--- src/rtl/hazard_stall_controller.sv ---
// Hazard stall controller: load-use interlock, multi-cycle FP stall sequencing,
// taken-branch flush and a saturating stall-cycle counter.
module hazard_stall_controller (
   input  logic        clk,
   input  logic        rst_n,
   input  logic [4:0]  IF_ID_Rs,
   input  logic [4:0]  IF_ID_Rt,
   input  logic [4:0]  ID_EX_Rt,
   input  logic        ID_EX_MemRead,
   input  logic        branch_taken,
   input  logic        fp_issue,
   input  logic [3:0]  fp_latency,
   output logic        PCWrite,
   output logic        IF_ID_Write,
   output logic        IF_Flush,
   output logic        ID_EX_Bubble,
   output logic [15:0] stall_count,
   output logic [1:0]  fsm_state
);

   typedef enum logic [1:0] {
      RUN     = 2'd0,
      FP_WAIT = 2'd1,
      RELEASE = 2'd2
   } state_t;

   state_t     state, state_nx;
   logic [3:0] cnt, cnt_nx;
   logic       load_use;
   logic       stall;
   logic       flush;

   // Register 0 is hardwired, so a load targeting it never creates a dependency.
   assign load_use = ID_EX_MemRead && (ID_EX_Rt != 5'd0) &&
                     ((ID_EX_Rt == IF_ID_Rs) || (ID_EX_Rt == IF_ID_Rt));

   assign fsm_state = state;

   // Next-state and same-cycle pipeline control; load-use outranks FP issue and flush.
   always_comb begin
      state_nx = state;
      cnt_nx   = cnt;
      stall    = 1'b0;
      flush    = 1'b0;
      if (!rst_n) begin
         // Reset holds the front end flushed so no stale instruction survives.
         state_nx = RUN;
         cnt_nx   = 4'd0;
         flush    = 1'b1;
      end else begin
         case (state)
            RUN: begin
               if (load_use) begin
                  stall = 1'b1;
               end else if (fp_issue && (fp_latency != 4'd0)) begin
                  stall = 1'b1;
                  // This cycle is the first of N stalls; the counter covers the rest.
                  if (fp_latency == 4'd1) begin
                     state_nx = RELEASE;
                  end else begin
                     cnt_nx   = fp_latency - 4'd1;
                     state_nx = FP_WAIT;
                  end
               end else if (branch_taken) begin
                  flush = 1'b1;
               end
            end
            FP_WAIT: begin
               stall = 1'b1;
               if (cnt == 4'd1) begin
                  state_nx = RELEASE;
                  cnt_nx   = 4'd0;
               end else begin
                  cnt_nx = cnt - 4'd1;
               end
            end
            RELEASE: begin
               // The FP op that just finished is still presented; ignore its fp_issue.
               if (load_use) begin
                  stall = 1'b1;
               end else begin
                  state_nx = RUN;
                  if (branch_taken) flush = 1'b1;
               end
            end
            default: begin
               state_nx = RUN;
               cnt_nx   = 4'd0;
            end
         endcase
      end
      PCWrite      = !stall;
      IF_ID_Write  = !stall;
      IF_Flush     = flush && !stall;
      ID_EX_Bubble = stall;
   end

   // State and FP countdown registers.
   always_ff @(posedge clk or negedge rst_n) begin
      if (!rst_n) begin
         state <= RUN;
         cnt   <= 4'd0;
      end else begin
         state <= state_nx;
         cnt   <= cnt_nx;
      end
   end

   // Count every cycle a bubble is injected, sticking at all-ones.
   always_ff @(posedge clk or negedge rst_n) begin
      if (!rst_n) begin
         stall_count <= 16'd0;
      end else if (ID_EX_Bubble && (stall_count != 16'hFFFF)) begin
         stall_count <= stall_count + 16'd1;
      end
   end

endmodule

--- config.mk ---
export PLATFORM = ihp-sg13g2
export DESIGN_NAME = hazard_stall_controller
export DESIGN_NICKNAME = d
export VERILOG_FILES = /design/src/rtl/hazard_stall_controller.sv
export SDC_FILE = /design/constraint.sdc
export NUM_CORES = 1
export LEC_CHECK = 0
export ABC_AREA = 0
export BUFFER_PORTS_ARGS = -buffer_cell sg13g2_buf_2
export CORE_UTILIZATION = 50
export CTS_CLUSTER_DIAMETER = 150
export DETAILED_ROUTE_END_ITERATION = 8
export GPL_TIMING_DRIVEN = 0
export PLACE_DENSITY = 0.84
export SYNTH_ARGS = -nofsm -noshare
export SYNTH_HDL_FRONTEND = slang
export SYNTH_SLANG_ARGS = --single-unit
--- constraint.sdc ---
create_clock -name clk -period 1.4 [get_ports clk]
set_clock_uncertainty 0.15 [all_clocks]
set_input_delay 0.07 -clock clk [delete_from_list [all_inputs] [get_ports clk]]
set_output_delay 0.07 -clock clk [all_outputs]
set_load 0.005 [all_outputs]
# After elaboration in Yosys (flattened, before gate mapping)
# Cells that the tools add are included.
# W data, S select, Z words.
dict set report word_totals {
  register_bits 22
  latchBits 0
  ram_bits 0
  rom_bits 0
  in_bits 24
  out_inout_bits 22
  wordCells 55
  memories 0
}
dict set report op_classes {
  add_sub_neg 3
  mul 0
  div_mod_pow 0
  n_lt_le_gt_ge 0
  eq_ne 13
  shifts 0
  n_mux 24
  bitwise_logic 0
  reduce_logical 12
}
# op count
set ops {}
lappend ops {{$mux W4} 5}
lappend ops {{$add A16 B1 Y16 const B} 1}
lappend ops {{$ne A16 B16 Y1 const B} 1}
lappend ops {{$ne A3 B3 Y1 const B} 5}
lappend ops {{$mux W2} 6}
lappend ops {{$pmux W4 S3} 1}
lappend ops {{$eq A5 B5 Y1} 2}
lappend ops {{$mux W1} 9}
lappend ops {{$eq A4 B1 Y1 const B} 2}
lappend ops {{$reduce_and A4 Y1} 2}
lappend ops {{$sub A4 B1 Y4 const B} 2}
lappend ops {{$pmux W2 S3} 1}
lappend ops {{$logic_and A1 B1 Y1} 5}
lappend ops {{$reduce_bool A5 Y1} 1}
lappend ops {{$reduce_bool A4 Y1} 1}
lappend ops {{$pmux W1 S3} 1}
lappend ops {{$eq A2 B1 Y1 const B} 1}
lappend ops {{$eq A2 B2 Y1 const B} 1}
lappend ops {{$logic_not A2 Y1} 1}
lappend ops {{$ne A2 B2 Y1 const B} 1}
lappend ops {{$pmux W1 S2} 1}
lappend ops {{$logic_not A1 Y1} 1}
lappend ops {{$logic_or A1 B1 Y1} 1}

# Longest topological paths before layout
# Gate-level depths: netlist (run 1).
dict set report logic_depth {
  depth_word 8
  mapped_depth 7
  ltp_nobuf 6
}

# Least setup slack after synthesis (run 1)
# Ideal clock, no wire load.
dict set report synth_timing {
  path_kind {reg-to-reg}
  startpoint {reg stall_count[1]}
  endpoint {reg stall_count[14]}
  setup_ps 119
  t_arrival_ps 979
  required_ps 1131
  slack_ps 152
  stages_incl_launch_ff 7
  path_buffers 1
  synth_period_minus_slack_ps 1248
  path_cell_list {dfrbpq_1 and4_1 buf_1 nand3_1 nor2_1 nand3_1 mux2_1}
}
dict set report synth_between {
  elab_chain_cells 2
  word_cells_on_any_way 3
  classes_between {add/sub (1); eq/ne (1); reduce/logical (1)}
}
# item line_no
set synth_rtl {}
lappend synth_rtl {{start, declared} 17} ;# output logic [15:0] stall_count,
lappend synth_rtl {{start signal, assigned} 114} ;# stall_count <= stall_count + 16'd1;
lappend synth_rtl {{parallel branches: the longest is 2 deep, another holds $add A16 B1 Y16} --}
# Parallel ways; which one is timed is not known.
# A chain may end at the register's enable or synchronous reset.

# Final worst setup path (run 1)
dict set report layout_timing {
  startpoint {reg stall_count[5]}
  endpoint {reg stall_count[7]}
}
# The elaborated chain is that of the path after synthesis.

==> impl_metrics.ini, run 1 <==
[status]
outcome = complete, but fails checks
violations = negative setup slack

[routing]
wl_metal2_um = 2984
drtPass1Iterations = 4
post-route-drc-count = 0
vias = 1367
wl_per_cell_um = 24.39
routed-wl-metal4_um = 269
vias_per_cell = 5.892
drt_iter0_drc = 97
ant_nets = 0
highest_layer = Metal4
wl_metal3_um = 2405
routed_wl_um = 5658

[clocking]
clock_latency_ps = 200
cts_root_buf = buf_4
cts_tree = built
cts_num_sinks = 22
ctsHoldBuffers = 0
cts.clk_slew.worst_paths_ps = 50
cts_buffers = 5
h-tree-depth = 2
clockBufferDepth = 2

[die]
die_y_um = 105.6
die_area_um2 = 11160
rows = 18
num_tap_cells = 0
boundaryPins = 46
die_w_um = 105.6
core_um2 = 4768
start_util_pct = 52.32

[critical_path]
timing.rr.start = stall_count[5]
cp_cell_sequence = nand4_1 -> nor4_2 -> or3_1 -> o21ai_1 -> buf_2 -> buf_8 -> nand4_1 -> xnor2_1
critical_path.startpoint = stall_count[5]
slowest_stage = dfrbpq_1
r2r_cells = 8
cp_common_cell = nand4_1
end_kind = register
r2r-end = stall_count[7]
worstSetupEndpoint = stall_count[7]
crit_type = register to register
ff2ff_setup_slack_ps = -2
max_stage_delay_ps = 220
cp_data_required_time_ps = 1320
cp-start-kind = register
crit_arrival_ps = 1320
worstPathMaxFanout = 8

[sta]
hold_ws_ps = 32.92
max_slew_margin_pct = 87.09
finalCritPeriodShare_pct = 100.2
timing.fmax_ghz = 0.7132
hold_viol = 0
fin_crit_ps = 1402
rsz0062_at_grt = true
slew_violations = 0
layout_setup_ws_ps = -2.156
setup_viol = 2
worst_slew_pin_slew_ps = 323.7
setup_tns_ps = -3.486
drv_fanout = 0

[cells_and_area]
antenna_cells = 0
fin_area_um2 = 3273
final_cells = 232
syn2layout_area_growth_pct = 31.20
layout-drive-gt1-share_pct = 35.78
nets = 256

[pwr]
power.density_nw_per_um2 = 533.3
peakVddDrop_v = 0.008002
p_leak_nw = 114.3

[global_route]
grt_pass1_wl_um = 8964
grt-ovfl-total = 0
grt_start_max_net_pins = 9
antenna_found_initial = 0
grt_pass1_vias = 1373
grt_use_total_pct = 7.500

[yosys]
yosys.area.top_type_share_pct = 43.20
yosys.cell_types.count = 28
yosys-top-cells-area = dfrbpq_1, xnor2_1, xor2_1, nand3_1, nand4_1
ys_seq_elements = 22
syn-num-nets = 178
netlist_instances = 154
yosysTopAreaCell = dfrbpq_1
ys_warn_count = 1
syn-cell-area_um2 = 2495
avgSynthCellArea_um2 = 16.20
ys_seq_area_share_pct = 43.20

[flow_run]
max_cap_viol_count = 0

[place]
finalWeightedCongestion = 0.5769
hpwlAfterDp_um = 4205
portBuffers = 45
placed_cell_area_um2 = 2968
dp_slack_ps = -371.8
numPlacedInstances = 208

[min_path]
hold_path.class = primary input to register
hold_start = fp_latency[0]
==> per-layer routing <==
metal   track usage, %  vias to the layer above
Metal1               -                      712
Metal2           20.63                      614
Metal3           10.66                       41
Metal4               0                        0
Metal5               0                        -
==> state kept, by name, indices dropped and copies added (netlist names) <==
register and count:
cnt 4, stall_count 16, fsm_state 2
==> area by class of cell <==
class	count	area, um^2
inverters	6	34.47
multi-input cells	120	1363
flip-flops and latches	22	1103
plain buffers	5	41.73
clock buffers	5	72.58
clock inverters	2	10.89
repair buffers	72	647.7
fillers	235	1495
==> critical path: cells and delay by family, from the launching register on <==
family | cells | cell delay, ps
buffers and inverters | 2 | 190
AOI/OAI and AO/OA | 1 | 80
xor gates and xnor gates | 1 | 100
and+or+nand+nor | 4 | 530
DFF | 1 | 220
==> Yosys cell counts <==
cell,n
a21o_1,1
a21oi_1,3
a22oi_1,1
and2_1,3
and3_1,1
and4_1,1
buf_1,3
buf_2,3
dfrbpq_1,22
inv_1,6
mux2_1,4
nand2_1,8
nand2b_1,6
nand3_1,16
nand3b_1,3
nand4_1,8
nor2_1,10
nor2b_1,1
nor3_1,6
nor3_2,2
nor4_1,4
o21ai_1,8
or2_1,1
or3_1,1
or4_1,3
or4_2,2
xnor2_1,14
xor2_1,13
==> timing repair <==
| item | in CTS | in global routing |
|---|---|---|
| endpoints found under the setup margin | 18 | 18 |
| hold endpoints to repair | 0 | 0 |
| pin swaps | 8 | 10 |
| setup buffers | 6 | 12 |
| resized for setup | 20 | 10 |
| gates cloned | 0 | 0 |
==> stage by stage <==
step,utilization (%),power (W)
6_report,68.65,0.001746
5_1_grt,68.65,0.001828
4_1_cts,66.13,0.001707
3_3_place_gp,60.88,0.001385
3_5_place_dp,62.25,0.001417
2_1_floorplan,-,0.001245
==> power by group <==
| group | switching, W | internal, W |
|---|---|---|
| Combinational | 0.000178 | 0.000205 |
| Clock | 0.000144 | 0.000136 |
| Sequential | 0.0000734 | 0.00101 |
| Total | 0.000395 | 0.00135 |
==> cell usage in the layout (no fill, tap or decap), types with 7 or more instances in the layout <==
master,n
nor2_1,8
dfrbpq_1,8
nand2_1,7
buf_1,24
o21ai_1,8
nand4_1,8
nand3_1,16
buf_2,50
dfrbpq_2,14
inv_1,7
xnor2_1,14
xor2_1,13
==> how the worst min path moves through the flow <==
stage                      end  slack (ps)  cells after the start
6_report                cnt[0]          30                      3
5_1_grt                 cnt[0]          50                      3
4_1_cts                 cnt[0]          30                      3
3_5_place_dp   stall_count[12]         150                      1
3_3_place_gp   stall_count[12]         140                      1
2_1_floorplan           cnt[0]          20                      0
==> cell families after synthesis <==
family | Yosys count | synth area share [%]
compound gates | 13 | 4.944
xor+xnor | 27 | 15.71
buf+inv | 12 | 3.273
flops | 22 | 43.20
mux | 4 | 2.909
simple gates | 76 | 29.96
Power figures use the tool's default switching activity.
==> inputs of run 2 (changes only) <==
- GPL_ROUTABILITY_DRIVEN: default -> 0
- clock period: 1.4 -> 1.45 ns (I/O delays scaled with it)
==> run 2 against run 1 <==
  * The flow now finishes without violations
  * Sequential cell count unchanged
  * Largest power group unchanged
  * First-iteration DRC count down 31%
  * Highest routed layer unchanged
  * Final cell count down 1.3%
  * Non-clock buffer count down 3
  * Register-to-register slack better by 40 ps
  * Critical path depth down 1
  * Design area down 1.1%
  * Clock power down 4%
  * Count of clock-buffer cells in the layout unchanged
  * Wire length down 1.6%
  * Worst setup slack better by 41 ps
  * Combinational power down 4%
==> impl_metrics.ini, run 2 (synthesis gave the netlist of run 1 again) <==
[status]
outcome = finished, final reports clean

[cells_and_area]
layout_common_cells = buf_2, buf_1, nand3_1
fin_util_pct = 67.88
layout.cells.most_common = buf_2
antenna_cells = 0
largest_register = stall_count
nets = 253
layout-drive-gt1-share_pct = 34.50
syn2layout_area_growth_pct = 29.75
largest_register_ffs = 16
nFillCells = 237

[critical_path]
cp_common_cell = buf_1
worstPathMaxFanout = 6
r2r-end = stall_count[12]
r2r_cells = 7
timing.rr.start = stall_count[3]
max_stage_delay_ps = 200
critPathBufInv = 2
cp-start-kind = register
ff2ff_setup_slack_ps = 40
cp_data_required_time_ps = 1380
crit_type = register to register
cp_cell_sequence = buf_1 -> and4_1 -> buf_1 -> nand3_1 -> nor2_1 -> nand4_1 -> xnor2_1
critical_path.top_delay_family = simple AND/OR/NAND/NOR gates
slowest_stage = dfrbpq_2
end_kind = register
crit_arrival_ps = 1340

[global_route]
grt_use_total_pct = 7.300
grt_pass1_wl_um = 8704
grt-ovfl-total = 0
grt_pass1_vias = 1375
antenna_found_initial = 0
grt_start_max_net_pins = 9

[die]
die_area_um2 = 11160
start_util_pct = 52.32
die_w_um = 105.6
rows = 18
core_um2 = 4768
num_tap_cells = 0
die_y_um = 105.6
boundaryPins = 46

[place]
portBuffers = 45
dp_slack_ps = -324.3
hpwlAfterDp_um = 4205

[sta]
timing.fmax_ghz = 0.7089
worst_slew_pin_slew_ps = 347.8
rsz0062_at_grt = true
hold_viol = 0
slew_violations = 0
max_slew_margin_pct = 86.13
fin_crit_ps = 1411
layout_setup_ws_ps = 39.32
setup_tns_ps = 0
drv_fanout = 0
finalCritPeriodShare_pct = 97.29
hold_ws_ps = 34.91
setup_viol = 0

[clocking]
clock_latency_ps = 190
cts_tree = built
h-tree-depth = 2
cts.clk_slew.worst_paths_ps = 40
cts_root_buf = buf_4
clockBufferDepth = 2
cts_buffers = 5
cts_num_sinks = 22

[pwr]
power_frac_clock_pct = 15.9
p_sw_w = 0.0003804
p_seq_share_pct = 62.2
peakVddDrop_v = 0.007676
internal_power_w = 0.001302
combPwrFrac_pct = 21.9
swShare_pct = 22.61
power.density_nw_per_um2 = 519.7
p_leak_nw = 116.2

[min_path]
hold_start = fp_latency[0]
holdPathStages = 3
hold_path.class = primary input to register
min_to = cnt[0]

[routing]
vias = 1344
wl_per_cell_um = 24.30
drt_iter0_drc = 67
vias_per_cell = 5.869
routed_wl_um = 5565
ant_nets = 0
post-route-drc-count = 0
drtPass1Iterations = 4

[flow_run]
max_cap_viol_count = 0
run 2: layout make-up:
class	count	area, um^2	area share [%]
inverters	6	38.10	1.177
flip-flops and latches	22	1100	33.97
multi-input cells	120	1357	41.93
clock inverters	2	10.89	0.3363
repair buffers	68	609.6	18.83
clock buffers	5	72.58	2.242
plain buffers	6	48.99	1.513
run 2: layer usage:
metal | GRT usage [%] | part of all wire, % | vias up | wire (um)
Metal5 | 0 | 0 | - | 0
Metal4 | 0.1771 | 4.1 | 0 | 227
Metal3 | 10.56 | 43 | 29 | 2386
Metal2 | 19.65 | 53 | 608 | 2951
Metal1 | - | - | 707 | -
run 2: how the worst max path moves through the flow:
stage                                from         endpoint  slack (ps)  depth (start not counted)
after global placement              rst_n   stall_count[7]         -60                          8
after global routing      stall_count[10]   stall_count[0]         -50                          9
after floorplan            stall_count[1]  stall_count[14]         200                          6
final                      stall_count[3]  stall_count[12]          40                          7
after CTS                    fsm_state[1]          PCWrite           1                         10
after detailed placement            rst_n   stall_count[3]        -320                         11
run 2: power by group through the flow:
stage	Combinational [W]	Clock (W)	Sequential [W]
finish	0.000368	0.000268	0.00105
global route	0.000407	0.000298	0.00106
CTS	0.000322	0.000272	0.00105
detailed placement	0.000314	0	0.00105
global placement	0.000290	0	0.00105
floorplan	0.000162	0	0.00104
run 2: what timing repair did:
action	in CTS	in global routing
resized for setup	14	12
endpoints found under the hold margin	0	0
setup buffers	2	12
endpoints found under the setup margin	14	13
gates cloned	0	0
pin swaps	7	10
hold buffers	0	0
run 2: through the flow:
stage | cells | area (um^2) | total power (W)
2_1_floorplan | 154 | 2495 | 0.001202
3_3_place_gp | 199 | 2903 | 0.001337
3_5_place_dp | 208 | 2968 | 0.001368
4_1_cts | 217 | 3110 | 0.001645
5_1_grt | 229 | 3237 | 0.001762
6_report | 229 | 3237 | 0.001682
run 2: tightest hold or removal path, cell delays in order:
cell and delay, ps:
buf_2 90, or4_2 110, nand3_1 60
==> inputs of run 3 (changes only) <==
- REMOVE_ABC_BUFFERS: default -> 1
==> run 3 against run 2 <==
  * Non-clock buffer count shrank 7
  * First-iteration DRC count grew 7.5%
  * Global-route usage shrank 0.44 points
  * Via count shrank 3.8%
==> impl_metrics.ini, run 3 (synthesis gave the netlist of run 1 again) <==
[status]
outcome = finished, final reports clean

[critical_path]
worstSetupEndpoint = stall_count[6]
max_stage_delay_ps = 210
slowest_stage = dfrbpq_2
critical_path.top_delay_family = simple AND/OR/NAND/NOR gates
critical_path.startpoint = stall_count[2]
ff2ff_setup_slack_ps = 60
worstPathMaxFanout = 8
cp.depth = 8
r2r_cells = 8
critPathBufInv = 2
r2r-end = stall_count[6]
cp-start-kind = register
end_kind = register
timing.rr.start = stall_count[2]
cp_data_required_time_ps = 1360
cp_cell_sequence = nand4_1 -> nor4_2 -> or3_1 -> o21ai_1 -> buf_4 -> buf_1 -> nand3_1 -> xnor2_1
crit_type = register to register
crit_arrival_ps = 1290

[cells_and_area]
antenna_cells = 0
fin_area_um2 = 3168
fin_util_pct = 66.44
layout-drive-gt1-share_pct = 35.14
nets = 246
largest_register = stall_count
largest_register_ffs = 16
layout_common_cells = buf_2, nand3_1, buf_1
syn2layout_area_growth_pct = 26.98
layout.cells.most_common = buf_2

[global_route]
grt_pass1_vias = 1326
grt_use_total_pct = 6.862
grt-ovfl-total = 0
antenna_found_initial = 0
grt_start_max_net_pins = 9
grt_pass1_wl_um = 8409

[place]
portBuffers = 45
hpwlAfterDp_um = 4184
placed_cell_area_um2 = 2919

[pwr]
p_leak_nw = 121.4
internal_power_w = 0.001288
power.density_nw_per_um2 = 523.0
p_seq_share_pct = 63.6
combPwrFrac_pct = 20.5
peakVddDrop_v = 0.005542
power_frac_clock_pct = 15.9
p_sw_w = 0.0003689
swShare_pct = 22.27

[sta]
rsz0062_at_grt = true
setup_viol = 0
timing.fmax_ghz = 0.7219
setup_tns_ps = 0
fin_crit_ps = 1385
worst_slew_pin_slew_ps = 295.3
slew_violations = 0
drv_fanout = 0
finalCritPeriodShare_pct = 95.53
max_slew_margin_pct = 88.22
hold_viol = 0

[clocking]
clockBufferDepth = 2
ctsHoldBuffers = 0
cts_root_buf = buf_4
cts_buffers = 5
cts.clk_slew.worst_paths_ps = 40
h-tree-depth = 2
cts_tree = built
cts_num_sinks = 22
clock_latency_ps = 190

[flow_run]
max_cap_viol_count = 0

[min_path]
hold_path.class = primary input to register

[routing]
routed_wl_um = 5247
vias = 1293
drtPass1Iterations = 4
drt_iter0_drc = 72
wl_metal3_um = 2292
ant_nets = 0
routed-wl-metal4_um = 28
wl_metal2_um = 2927
post-route-drc-count = 0
wl_per_cell_um = 23.64
vias_per_cell = 5.824

[die]
rows = 18
die_y_um = 105.6
boundaryPins = 46
start_util_pct = 52.32
num_tap_cells = 0
core_um2 = 4768
die_w_um = 105.6
die_area_um2 = 11160
run 3: changes by cell type in the layout (fill, tap and decap cells not counted), sizes merged:
cell | previous run | this run
buf | 79 | 72
run 3: layer usage:
layer	GRT usage [%]	up-vias	share of wire, %
Metal5	0	-	0
Metal4	0	0	0.53
Metal1	-	695	-
Metal2	18.28	590	56
Metal3	10.20	8	44
run 3: per-stage QoR:
stage / hold WS, ps / instances / power, W / setup slack [ps]
2_1_floorplan: 19.51 / 148 / 0.001194 / -4.042
3_3_place_gp: 130.2 / 193 / 0.001331 / -247.0
3_5_place_dp: 148.7 / 202 / 0.001360 / -417.7
4_1_cts: 37.83 / 212 / 0.001625 / 23.73
5_1_grt: 48.90 / 222 / 0.001738 / -19.39
6_report: 43.20 / 222 / 0.001657 / 64.83
run 3: area by class of cell:
| cell class | instances | area, um^2 |
|---|---|---|
| inverter | 6 | 34.47 |
| fill | 229 | 1600 |
| multi-input combinational | 120 | 1361 |
| clock inverter | 2 | 10.89 |
| sequential | 22 | 1100 |
| clock buffer | 5 | 72.58 |
| timing repair buffer | 67 | 589.7 |
run 3: power groups by stage:
stage | clock, W | combinational (W) | sequential (W)
after CTS | 0.000267 | 0.000313 | 0.00105
after detailed placement | 0 | 0.000304 | 0.00106
after floorplan | 0 | 0.000150 | 0.00104
after global routing | 0.000297 | 0.000376 | 0.00106
final | 0.000263 | 0.000340 | 0.00105
after global placement | 0 | 0.000276 | 0.00105
run 3: timing repair:
item	4_1_cts	5_1_grt
cloned	0	0
setup buffers	3	11
setup endpoints to repair	17	16
pin swaps	1	7
resized for setup	8	17
run 3: tightest hold or removal path, stage by stage:
cell and delay [ps]:
buf_2 90, or4_2 110, nand3_1 60
run 3: worst min path at each step:
stage / start / endpoint / slack (ps) / cells past startpoint
final: fp_latency[0] / cnt[0] / 40 / 3
after global routing: fp_latency[0] / cnt[0] / 50 / 3
after CTS: fp_latency[0] / cnt[0] / 40 / 3
after detailed placement: stall_count[12] / stall_count[12] / 150 / 1
after global placement: stall_count[12] / stall_count[12] / 130 / 1
after floorplan: rst_n / cnt[0] / 20 / 0
